**src/rtl/cache_controller.sv**
```systemverilog
// cache_controller: snooping MSI controller, 2-line direct-mapped, 4-bit words.
// Optional CACHE_STATS_EN adds saturating hit_count/miss_count outputs.
// Ports: clk, rst_n (async low); req/we/addr/wdata -> rdata/done (processor);
//   bus_req/bus_grant/bus_out (own messages); snoop (others' traffic);
//   mem_q (fill data from shared memory).
module cache_controller #(
  parameter logic [1:0] ReadMiss  = 2'b01,
  parameter logic [1:0] WriteMiss = 2'b10,
  parameter logic [1:0] WriteBack = 2'b11
) (
  input  logic       clk,
  input  logic       rst_n,
  input  logic       req,
  input  logic       we,
  input  logic [1:0] addr,
  input  logic [3:0] wdata,
  output logic [3:0] rdata,
  output logic       done,
  output logic       bus_req,
  input  logic       bus_grant,
  output logic [7:0] bus_out,
  input  logic [7:0] snoop,
  input  logic [3:0] mem_q
`ifdef CACHE_STATS_EN
  ,
  output logic [7:0] hit_count,
  output logic [7:0] miss_count
`endif
);

  typedef enum logic [1:0] {LI, LS, LM} line_t;
  typedef enum logic [2:0] {
    IDLE, VICTIM_WB, MISS_REQ, FILL1, FILL2
  } fsm_t;

  fsm_t       st, nst;
  line_t      lst  [2];
  logic [1:0] ltag;
  logic [3:0] ldat [2];

  logic       r_we;
  logic [1:0] r_addr;
  logic [3:0] r_wdata;

  logic       iidx, ridx, sidx;
  logic       hit, vic, shit, interv, gnt;
  logic [3:0] fill;

  assign iidx = addr[0];
  assign ridx = r_addr[0];
  assign sidx = snoop[4];

  assign hit = (ltag[iidx] == addr[1]) &&
               (we ? (lst[iidx] == LM)
                   : (lst[iidx] != LI));
  assign vic = (lst[iidx] == LM) &&
               (ltag[iidx] != addr[1]);

  assign shit = (lst[sidx] != LI) &&
                (ltag[sidx] == snoop[5]);
  // Supplying dirty data outranks our own granted message.
  assign interv = shit && (lst[sidx] == LM) &&
                  (snoop[7:6] == ReadMiss ||
                   snoop[7:6] == WriteMiss);
  assign gnt = bus_req && bus_grant && !interv;

  // A write-back of our address in the slot wins over memory.
  assign fill = (snoop[7:6] == WriteBack &&
                 snoop[5:4] == r_addr) ? snoop[3:0]
                                       : mem_q;

  always_ff @(posedge clk or negedge rst_n) begin
    if (!rst_n) st <= IDLE;
    else        st <= nst;
  end

  always_comb begin
    nst = st;
    unique case (st)
      IDLE:
        if (req) begin
          unique case (1'b1)
            hit:     nst = IDLE;
            vic:     nst = VICTIM_WB;
            default: nst = MISS_REQ;
          endcase
        end
      VICTIM_WB:
        if (gnt) nst = MISS_REQ;
      MISS_REQ:
        if (gnt) nst = r_we ? IDLE : FILL1;
      FILL1:   nst = FILL2;
      FILL2:   nst = IDLE;
      default: nst = IDLE;
    endcase
  end

  always_ff @(posedge clk or negedge rst_n) begin
    if (!rst_n) begin
      for (int i = 0; i < 2; i++) begin
        lst[i]  <= LI;
        ldat[i] <= '0;
      end
      ltag    <= '0;
      bus_out <= '0;
      rdata   <= '0;
      done    <= 1'b0;
      bus_req <= 1'b0;
      r_we    <= 1'b0;
      r_addr  <= '0;
      r_wdata <= '0;
    end else begin
      bus_out <= 8'h00;
      done    <= 1'b0;
      if (shit) begin
        if (snoop[7:6] == ReadMiss &&
            lst[sidx] == LM)
          lst[sidx] <= LS;
        else if (snoop[7:6] == WriteMiss)
          lst[sidx] <= LI;
      end
      if (interv)
        bus_out <= {WriteBack, snoop[5:4],
                    ldat[sidx]};
      unique case (st)
        IDLE:
          if (req) begin
            r_we    <= we;
            r_addr  <= addr;
            r_wdata <= wdata;
            if (hit) begin
              done <= 1'b1;
              if (we) ldat[iidx] <= wdata;
              else    rdata      <= ldat[iidx];
            end else begin
              bus_req <= 1'b1;
            end
          end
        VICTIM_WB:
          if (gnt) begin
            bus_req <= 1'b0;
            // A snoop may have downgraded the victim already.
            if (lst[ridx] == LM) begin
              bus_out <= {WriteBack, ltag[ridx],
                          ridx, ldat[ridx]};
              lst[ridx] <= LI;
            end
          end else begin
            bus_req <= 1'b1;
          end
        MISS_REQ:
          if (gnt) begin
            bus_req <= 1'b0;
            if (r_we) begin
              bus_out <= {WriteMiss, r_addr, r_wdata};
              lst[ridx]  <= LM;
              ltag[ridx] <= r_addr[1];
              ldat[ridx] <= r_wdata;
              done       <= 1'b1;
            end else begin
              bus_out <= {ReadMiss, r_addr, 4'b0000};
            end
          end else begin
            bus_req <= 1'b1;
          end
        FILL2: begin
          lst[ridx]  <= LS;
          ltag[ridx] <= r_addr[1];
          ldat[ridx] <= fill;
          rdata      <= fill;
          done       <= 1'b1;
        end
        default: ;
      endcase
    end
  end

`ifdef CACHE_STATS_EN
  logic hit_done, miss_done;
  assign hit_done  = (st == IDLE) && req && hit;
  assign miss_done = (st == FILL2) ||
                     ((st == MISS_REQ) && gnt && r_we);

  always_ff @(posedge clk or negedge rst_n) begin
    if (!rst_n) begin
      hit_count  <= '0;
      miss_count <= '0;
    end else begin
      if (hit_done && hit_count != 8'hFF)
        hit_count <= hit_count + 8'd1;
      if (miss_done && miss_count != 8'hFF)
        miss_count <= miss_count + 8'd1;
    end
  end
`endif

endmodule

```
**config.mk**
```make
export PLATFORM = asap7
export DESIGN_NAME = cache_controller
export DESIGN_NICKNAME = d
export VERILOG_FILES = /design/src/rtl/cache_controller.sv
export SDC_FILE = /design/constraint.sdc
export NUM_CORES = 1
export LEC_CHECK = 0
export ABC_CLOCK_PERIOD_IN_PS = 400
export BUFFER_PORTS_ARGS = -buffer_cell BUFx2_ASAP7_75t_R
export CORE_ASPECT_RATIO = 0.5
export CORE_MARGIN = 0.75
export CORE_UTILIZATION = 51
export CORNER = WC
export DETAILED_ROUTE_END_ITERATION = 8
export HOLD_SLACK_MARGIN = 8.0
export PLACE_DENSITY = 0.75
export SLEW_MARGIN = 0
export SYNTH_ARGS = -nofsm -noshare
export SYNTH_HDL_FRONTEND = slang
export SYNTH_SLANG_ARGS = --single-unit
```
**constraint.sdc**
```tcl
# times in ps, capacitances in fF
create_clock -name clk -period 400 [get_ports clk]
set_input_delay 20 -clock clk [delete_from_list [all_inputs] [get_ports clk]]
set_output_delay 20 -clock clk [all_outputs]
set_load 0.5 [all_outputs]
```
==> results.py, run 1 <==
metrics = {
    "outcome": {
        "status": "finished, violations left",
        "violations": "setup timing",
    },
    "cells_and_area": {
        "final_nets": 509,
        "syn_to_final_growth_pct": 34.8,
        "nFillCells": 397,
        "finish.utilization_pct": 70.8,
        "antennaDiodeCount": 0,
        "multiInputGateArea_um2": 24.2,
        "drive_gt1_share_pct": 44.6,
        "seq_area_um2": 14.4,
    },
    "critical_path": {
        "crit_required_ps": 479,
        "cp_max_fo": 4,
        "critPathLaunch": "r_addr[0]$_DFFE_PN0P_",
        "startpoint_type": "flip-flop",
        "endpoint_kind": "flip-flop",
        "reg2reg_slack_ps": -34,
        "crit_arrival_ps": 513,
        "path_cells": "XOR2x2 -> NAND3x1 -> AO21x1 -> AO222x2 -> OR5x1 -> OA21x2",
        "r2r_end": "ldat[0]$_DFFE_PN0P_",
        "endpoint": "ldat[0]$_DFFE_PN0P_",
        "critPathKind": "flip-flop to flip-flop",
        "r2r-start": "r_addr[0]$_DFFE_PN0P_",
        "max_stage_delay_ps": 116,
        "slowest_stage": "DFFASRHQNx1",
        "r2r_cells": 6,
    },
    "logic_synthesis": {
        "yosysWarnings": 1,
        "ys.flop_type": "DFFASRHQNx1",
        "synthMostInstantiatedCell": "INVx1",
        "synth_top_area_cell": "DFFASRHQNx1",
        "avgSynthCellArea_um2": 0.130,
        "synthCells": 318,
        "synth_common_cells": "44 x INVx1, 38 x AO21x1, 38 x DFFASRHQNx1",
        "syn_area_um2": 41.4,
        "synth.distinct_cells": 42,
        "synth_area_leaders": "DFFASRHQNx1 35%, AO21x1 8.0%, AND3x1 5.3%",
        "yosysSeqAreaShare_pct": 34.8,
        "synth_top_area_share_pct": 34.8,
        "synthArstFlopShare_pct": 100,
        "synth_seq_cells": 38,
    },
    "global_route": {
        "grt_use_m2_pct": 29.4,
        "grt_pass1_vias": 3682,
        "use_m3_pct": 26.8,
        "grt_pass1_wl_um": 1760,
        "grt-ovfl-total": 0,
        "gr-usage-m4_pct": 3.71,
        "top_usage_layer": "M2",
        "grt_max_degree": 22,
        "track_usage_pct": 13.0,
    },
    "sta": {
        "hold_viol_final": 0,
        "relSlewSlack_pct": 63.0,
        "worst_slew_pin_slew_ps": 118,
        "drv_slew": 0,
        "min_period_ps": 434,
        "fin_worst_skew_ps": 5.05,
        "fin_ws_ps": -33.6,
        "period_share_pct": 108,
        "setup_viol": 28,
        "grt_setup_unrepaired": "yes",
        "fin_setup_tns_ps": -612,
        "max_freq_mhz": 2310,
        "hold_slack_ps": 9.40,
    },
    "die": {
        "die_area_um2": 112,
        "die_h_um": 7.87,
        "core-area_um2": 78.8,
        "initial_core_util_pct": 52.5,
        "die_w_um": 14.2,
        "placementRows": 23,
        "num_io_pins": 37,
    },
    "route": {
        "drtPass1Iterations": 4,
        "drc": 0,
        "m3_length_um": 538,
        "route.vias.total": 3965,
        "wire_per_inst_um": 2.10,
        "antenna_left": 0,
        "drt-m2-wl_um": 354,
        "wl_um": 1120,
        "vias_per_cell": 7.44,
        "wl_m4_um": 180,
        "drtIter0Drc": 133,
    },
    "pwr": {
        "p_int_w": 0.000404,
        "share_seq_of_total_power_pct": 23.1,
        "p_leak_nw": 614,
        "power_per_cell_area_nw_per_um2": 12300,
        "p_clk_share_pct": 8.4,
        "p_sw_w": 0.000282,
        "p_comb_share_pct": 68.5,
        "ir_worst_vdd_mv": 5.11,
        "swShare_pct": 41.1,
    },
    "cts": {
        "cts_max_level": 2,
        "cts_root_buf": "BUFx4",
        "path_clk_slew_ps": 36,
        "cts_tree": "built",
        "clock_tree.buffer_depth": 2,
        "cts_sinks": 38,
        "cts_buffers": 5,
        "clk_latency_ps": 84,
    },
    "placed_design": {
        "place_congestion": 0.620,
        "port_buffers": 36,
        "dp_hpwl_um": 838,
    },
    "job": {
        "cap_violations": 0,
    },
    "min_path": {
        "hold_class": "input pin to flip-flop",
    },
}
==> layer usage <==
metal / vias up / share of wire [%]
M5: 8 / 3.0
M4: 65 / 16
M2: 2101 / 32
M6: 2 / 0.81
M7: - / 0
M3: 331 / 48
M1: 1458 / -
==> worst min-delay path by stage <==
stage	start	end	slack [ps]	cells after the start
detailed placement	rst_n	st[2]$_DFFE_PN0P_	46	1
finish	wdata[3]	r_wdata[3]$_DFFE_PN0P_	9	4
CTS	req	st[1]$_DFFE_PN0P_	8	3
floorplan	rst_n	bus_out[0]$_DFF_PN0_	-8	0
global route	wdata[2]	r_wdata[2]$_DFFE_PN0P_	8	4
global placement	rst_n	st[1]$_DFFE_PN0P_	46	1
==> power groups by stage <==
stage	registers [W]	logic, W	clock network, W
5_1_grt	0.000161	0.000490	0.0000611
3_3_place_gp	0.000160	0.000418	0
6_report	0.000159	0.000471	0.0000577
2_1_floorplan	0.000161	0.000308	0
3_5_place_dp	0.000161	0.000426	0
4_1_cts	0.000158	0.000452	0.0000576
==> critical path: cells and delay by family, from the launching register on <==
family | cells | cell delay [ps]
AOI/OAI and AO/OA | 3 | 142
and+or+nand+nor | 2 | 100
xor gates and xnor gates | 1 | 72
DFF | 1 | 116
==> logic make-up after synthesis <==
kind of cell           share of synthesized area (%)
AO/OA/AOI/OAI                                   32.7
AND/OR/NAND/NOR                                 20.9
buffers and inverters                           8.32
flip-flops                                      34.8
XOR/XNOR                                        3.17
other                                          0.106
==> sequential cells by signal, summed over array words and instances, names as in the netlist <==
| name | flops |
|---|---|
| r_we | 1 |
| rdata | 4 |
| ldat | 8 |
| done | 1 |
| lst | 4 |
| st | 3 |
| bus_req | 1 |
| ltag | 2 |
| r_addr | 2 |
| bus_out | 8 |
| r_wdata | 4 |
==> stage by stage <==
step	setup slack [ps]	power, W	instance area [um2]	instances
4_1_cts	-29.5	0.000667	54.8	529
3_5_place_dp	-33.4	0.000587	51.5	495
2_1_floorplan	-24.2	0.000469	43.2	355
6_report	-33.6	0.000687	55.8	533
3_3_place_gp	-25.2	0.000578	51.5	495
5_1_grt	-42.2	0.000712	55.8	533
==> area by class of cell <==
class                           count  share of cell area [%]
Clock buffer                        6                    1.23
Inverter                           47                    3.87
Clock inverter                      2                   0.261
Tie cell                           38                    2.98
Sequential cell                    38                    25.8
Tap cell                           46                    2.41
Multi-Input combinational cell    218                    43.4
Timing Repair Buffer              138                    20.0
==> repair_timing <==
action | CTS | global route
resized for setup | 11 | 15
setup endpoints to repair | 28 | 29
gates cloned | 1 | 0
pin swaps | 9 | 13
setup buffers | 11 | 4
hold buffers | 14 | 1
endpoints found under the hold margin | 30 | 2
==> placed cells by master, fill, tap and decap left out, drive strengths merged, types with 4 or more instances in the layout <==
master / synthesis / final
AND3: 25 / 25
AND4: 10 / 10
AND2: 14 / 14
XOR2: 6 / 6
OAI21: 4 / 4
OR3: 5 / 5
OA21: 10 / 10
BUF: 15 / 144
AO21: 39 / 39
NAND2: 15 / 15
TIEHI: 1 / 38
AO22: 4 / 4
OA31: 4 / 5
OR4: 5 / 5
OR2: 6 / 6
AOI21: 10 / 10
INV: 47 / 49
AO221: 7 / 7
AO32: 14 / 14
OA211: 10 / 10
NOR2: 9 / 9
DFFASRHQN: 38 / 38
(Power assumes the default switching activity.)
==> inputs of run 2 (changes only) <==
--- a/config.mk
+++ b/config.mk
@@ -14,6 +14,7 @@
 export DETAILED_ROUTE_END_ITERATION = 8
 export HOLD_SLACK_MARGIN = 8.0
 export PLACE_DENSITY = 0.75
+export SETUP_SLACK_MARGIN = 2.0
 export SLEW_MARGIN = 0
 export SYNTH_ARGS = -nofsm -noshare
 export SYNTH_HDL_FRONTEND = slang
==> results.py, run 2 (synthesis results as in run 1) <==
metrics = {
    "outcome": {
        "status": "finished, violations left",
        "violations": "setup timing",
    },
    "min_path": {
        "hold_class": "input pin to flip-flop",
    },
    "cells_and_area": {
        "final_cell_mix": "113 x BUFx2, 43 x INVx1, 38 x AO21x1, 38 x DFFASRHQNx1, 38 x TIEHIx1",
        "stdcell_area_um2": 55.6,
        "drive_gt1_share_pct": 44.4,
        "finish.utilization_pct": 70.5,
        "top_regs": "bus_out x8, ldat x8",
        "nFillCells": 403,
        "antennaDiodeCount": 0,
        "final_nets": 508,
        "layout_commonest_cell": "BUFx2",
        "syn_to_final_growth_pct": 34.4,
    },
    "route": {
        "drc": 0,
        "route.vias.total": 3957,
        "wire_per_inst_um": 2.12,
        "antenna_left": 0,
        "wl_um": 1130,
        "drtIter0Drc": 119,
        "vias_per_cell": 7.44,
        "drtPass1Iterations": 5,
    },
    "cts": {
        "clock_tree.buffer_depth": 2,
        "cts_root_buf": "BUFx4",
        "cts_buffers": 5,
        "cts_max_level": 2,
        "cts_sinks": 38,
        "path_clk_slew_ps": 36,
        "cts_tree": "built",
        "clk_latency_ps": 84,
    },
    "placed_design": {
        "dpl_cell_area_um2": 51.5,
        "place_congestion": 0.620,
        "port_buffers": 36,
        "post-place-ws_ps": -33.4,
        "dp_hpwl_um": 838,
    },
    "critical_path": {
        "cp_max_fo": 4,
        "crit_required_ps": 457,
        "max_stage_delay_ps": 100,
        "endpoint_kind": "flip-flop",
        "startpoint_type": "flip-flop",
        "crit_arrival_ps": 497,
        "slowest_stage": "DFFASRHQNx1",
        "path_cells": "AND2x2 -> AO21x1 -> XNOR2x1 -> BUFx3 -> OA31x2 -> AND4x2 -> AO22x1",
        "critPathKind": "flip-flop to flip-flop",
        "reg2reg_slack_ps": -40,
    },
    "die": {
        "initial_core_util_pct": 52.5,
        "die_h_um": 7.87,
        "core-area_um2": 78.8,
        "die_area_um2": 112,
        "num_io_pins": 37,
        "placementRows": 23,
        "die_w_um": 14.2,
    },
    "sta": {
        "period_share_pct": 110,
        "max_freq_mhz": 2270,
        "hold_slack_ps": 9.55,
        "fin_worst_skew_ps": 5.29,
        "relSlewSlack_pct": 61.9,
        "grt_setup_unrepaired": "yes",
        "min_period_ps": 440,
        "drv_slew": 0,
        "fin_ws_ps": -40.3,
        "worst_slew_pin_slew_ps": 122,
        "setup_viol": 30,
        "hold_viol_final": 0,
    },
    "pwr": {
        "p_leak_nw": 609,
        "ir_worst_vdd_mv": 5.12,
        "power_per_cell_area_nw_per_um2": 12300,
    },
    "global_route": {
        "track_usage_pct": 13.1,
        "grt_pass1_wl_um": 1780,
        "grt_max_degree": 22,
        "grt-ovfl-total": 0,
        "grt_pass1_vias": 3693,
    },
    "job": {
        "cap_violations": 0,
    },
}
## run 2: cell types whose count changed in the layout (fill, tap and decap cells not counted), sizes merged
cell and delta:
BUF -1
## run 2: metal layers
layer / vias up / GRT usage (%) / wire length (um)
M6: 0 / 0.355 / 3
M3: 350 / 26.8 / 542
M2: 2096 / 30.0 / 346
M1: 1457 / - / -
M7: - / 0 / 0
M4: 52 / 3.71 / 200
M5: 2 / 2.88 / 34
## run 2: worst paths after layout
kind,start,endpoint,depth (start not counted)
setup / recovery,ltag[1]$_DFFE_PN0P_,ldat[3]$_DFFE_PN0P_,7
hold / removal,wdata[3],r_wdata[3]$_DFFE_PN0P_,4
setup reg to reg,ltag[1]$_DFFE_PN0P_,ldat[3]$_DFFE_PN0P_,7
hold reg to reg,ldat[5]$_DFFE_PN0P_,ldat[5]$_DFFE_PN0P_,1
max in group asynchronous,rst_n,r_addr[0]$_DFFE_PN0P_,4
min in group asynchronous,rst_n,done$_DFF_PN0_,4
## run 2: critical path: cells and delay by family (launching register included)
kind / cells / cell delay (ps)
buffers and inverters: 1 / 44
XOR/XNOR: 1 / 34
flip-flops: 1 / 100
AND/OR/NAND/NOR: 2 / 104
AO/OA/AOI/OAI: 3 / 132
## run 2: timing repair
| action | 4_1_cts | 5_1_grt |
|---|---|---|
| endpoints found under the setup margin | 29 | 29 |
| cloned | 1 | 0 |
| gates resized for setup | 14 | 8 |
| hold buffers | 14 | 1 |
| endpoints found under the hold margin | 30 | 2 |
| setup buffers | 11 | 2 |
| pin swaps | 10 | 5 |
## run 2: power by group
group	switching [W]	leakage [nW]	internal, W
Clock	0.0000317	13.7	0.0000259
Sequential	0.0000223	85.6	0.000136
Combinational	0.000230	510	0.000239
Total	0.000284	609	0.000401
## run 2: metrics by stage
| stage | setup TNS (ps) | power (W) | std cells |
|---|---|---|---|
| after floorplan | -238 | 0.000469 | 355 |
| final | -825 | 0.000686 | 532 |
| after CTS | -549 | 0.000669 | 529 |
| after global routing | -1069 | 0.000710 | 532 |
| after global placement | -452 | 0.000578 | 495 |
| after detailed placement | -555 | 0.000587 | 495 |
## run 2: area by class of cell
cell class	count	area, um2	area share, %
Multi-Input combinational cell	218	24.2	43.6
Clock buffer	6	0.685	1.23
Sequential cell	38	14.4	25.9
Timing Repair Buffer	137	11.0	19.7
Clock inverter	2	0.146	0.262
Inverter	47	2.16	3.88
Tie cell	38	1.66	2.99
Tap cell	46	1.34	2.41
==> inputs of run 3 (changes only) <==
--- a/config.mk
+++ b/config.mk
@@ -13,8 +13,9 @@
 export CORNER = WC
 export DETAILED_ROUTE_END_ITERATION = 8
 export HOLD_SLACK_MARGIN = 8.0
-export PLACE_DENSITY = 0.75
+export PLACE_DENSITY_LB_ADDON = 0.3
 export SETUP_SLACK_MARGIN = 2.0
+export SKIP_LAST_GASP = 1
 export SLEW_MARGIN = 0
 export SYNTH_ARGS = -nofsm -noshare
 export SYNTH_HDL_FRONTEND = slang
==> results.py, run 3 (synthesis results as in run 1) <==
metrics = {
    "route": {
        "antenna_left": 0,
        "drtIter0Drc": 130,
        "drtPass1Iterations": 4,
        "route.vias.total": 4090,
        "wl_m4_um": 197,
        "vias_per_cell": 7.84,
        "m3_length_um": 555,
        "wire_per_inst_um": 2.24,
        "wl_um": 1170,
        "drt-m2-wl_um": 373,
        "drc": 0,
    },
    "critical_path": {
        "crit_required_ps": 477,
        "r2r_cells": 6,
        "cp_max_fo": 7,
        "startpoint_type": "flip-flop",
        "critPathKind": "flip-flop to flip-flop",
        "crit_arrival_ps": 514,
        "endpoint_kind": "flip-flop",
    },
    "sta": {
        "drv_slew": 0,
        "min_period_ps": 437,
        "fin_setup_tns_ps": -565,
        "relSlewSlack_pct": 54.9,
        "grt_setup_unrepaired": "yes",
        "fin_worst_skew_ps": 4.92,
        "max_freq_mhz": 2290,
        "setup_viol": 26,
        "hold_viol_final": 0,
        "period_share_pct": 109,
        "hold_slack_ps": 8.61,
        "worst_slew_pin_slew_ps": 144,
        "fin_ws_ps": -37.0,
    },
    "outcome": {
        "status": "finished, violations left",
        "violations": "setup timing",
    },
    "job": {
        "cap_violations": 0,
    },
    "placed_design": {
        "dp_hpwl_um": 846,
        "place_congestion": 0.600,
        "post-place-ws_ps": -31.7,
        "port_buffers": 36,
        "dpl_cell_area_um2": 51.2,
    },
    "die": {
        "die_w_um": 14.2,
        "placementRows": 23,
        "die_h_um": 7.87,
        "core-area_um2": 78.8,
        "die_area_um2": 112,
        "initial_core_util_pct": 52.5,
        "num_io_pins": 37,
    },
    "global_route": {
        "grt_max_degree": 21,
        "track_usage_pct": 13.0,
        "grt_pass1_wl_um": 1750,
        "grt-ovfl-total": 0,
        "grt_pass1_vias": 3604,
    },
    "min_path": {
        "hold_class": "input pin to flip-flop",
        "whs_path_depth": 4,
    },
    "pwr": {
        "power_per_cell_area_nw_per_um2": 12700,
        "p_leak_nw": 597,
        "ir_worst_vdd_mv": 5.06,
    },
    "cells_and_area": {
        "syn_to_final_growth_pct": 33.9,
        "drive_gt1_share_pct": 43.9,
        "top_regs": "bus_out x8, ldat x8",
        "final_nets": 499,
        "stdcell_area_um2": 55.4,
        "antennaDiodeCount": 0,
        "final_cell_mix": "96 x BUFx2, 42 x INVx1, 38 x DFFASRHQNx1, 38 x TIEHIx1, 37 x AO21x1",
        "finish.utilization_pct": 70.3,
        "layout_commonest_cell": "BUFx2",
    },
    "cts": {
        "clk_latency_ps": 83,
        "path_clk_slew_ps": 35,
        "cts_sinks": 38,
        "cts_root_buf": "BUFx4",
        "cts_tree": "built",
        "cts_buffers": 5,
        "clock_tree.buffer_depth": 2,
        "cts_max_level": 2,
    },
}
run 3: cell types whose count changed in the layout (fill, tap and decap cells not counted), moves of 2 or more:
cell,previous run,this run
AND2x2,12,10
AND2x4,2,4
BUFx10,0,2
BUFx2,113,96
BUFx3,13,22
BUFx6f,11,9
INVx3,3,1
run 3: final timing paths:
path | start | endpoint | slack [ps]
min in group asynchronous | rst_n | ldat[4]$_DFFE_PN0P_ | 12
hold reg to reg | ldat[5]$_DFFE_PN0P_ | ldat[5]$_DFFE_PN0P_ | 94
hold / removal | snoop[6] | lst[0]$_DFF_PN0_ | 9
setup / recovery | st[0]$_DFFE_PN0P_ | ldat[4]$_DFFE_PN0P_ | -37
max in group asynchronous | rst_n | ltag[0]$_DFFE_PN0P_ | 331
setup reg to reg | st[0]$_DFFE_PN0P_ | ldat[4]$_DFFE_PN0P_ | -37
run 3: timing repair:
action                                  in CTS  in global routing
endpoints found under the setup margin      35                 36
gates resized for setup                     18                 17
hold endpoints to repair                    31                  0
hold buffers                                12                  0
setup buffers                                4                  4
pin swaps                                   18                 23
gates cloned                                 2                  0
run 3: through the flow:
stage / std cells / power [W]
after floorplan: 355 / 0.000469
after global placement: 493 / 0.000577
after detailed placement: 493 / 0.000585
after CTS: 518 / 0.000671
after global routing: 522 / 0.000723
final: 522 / 0.000702
run 3: metal layers:
layer  vias up  track usage (%)
M1        1441                -
M2        2150             29.8
M3         421             26.5
M4          69             4.29
M5           7             2.60
M6           2                0
M7           -                0
run 3: power breakdown:
| group | internal (W) | total, W | switching (W) |
|---|---|---|---|
| Clock | 0.0000340 | 0.0000641 | 0.0000300 |
| Combinational | 0.000244 | 0.000479 | 0.000234 |
| Sequential | 0.000136 | 0.000159 | 0.0000226 |
run 3: area by class of cell:
cell class                      count  area (um2)
Multi-Input combinational cell    219        24.7
Timing Repair Buffer              127        10.2
Tie cell                           38        1.66
Inverter                           47        2.17
Fill cell                         409        23.4
Tap cell                           46        1.34
Clock buffer                        7       0.919
Sequential cell                    38        14.4
run 3: critical path, stage by stage (launching register included):
cell and delay (ps):
DFFASRHQNx1 130, AND3x4 68, BUFx3 39, AO32x1 45, AO221x1 46, OR5x1 68, OA21x2 33
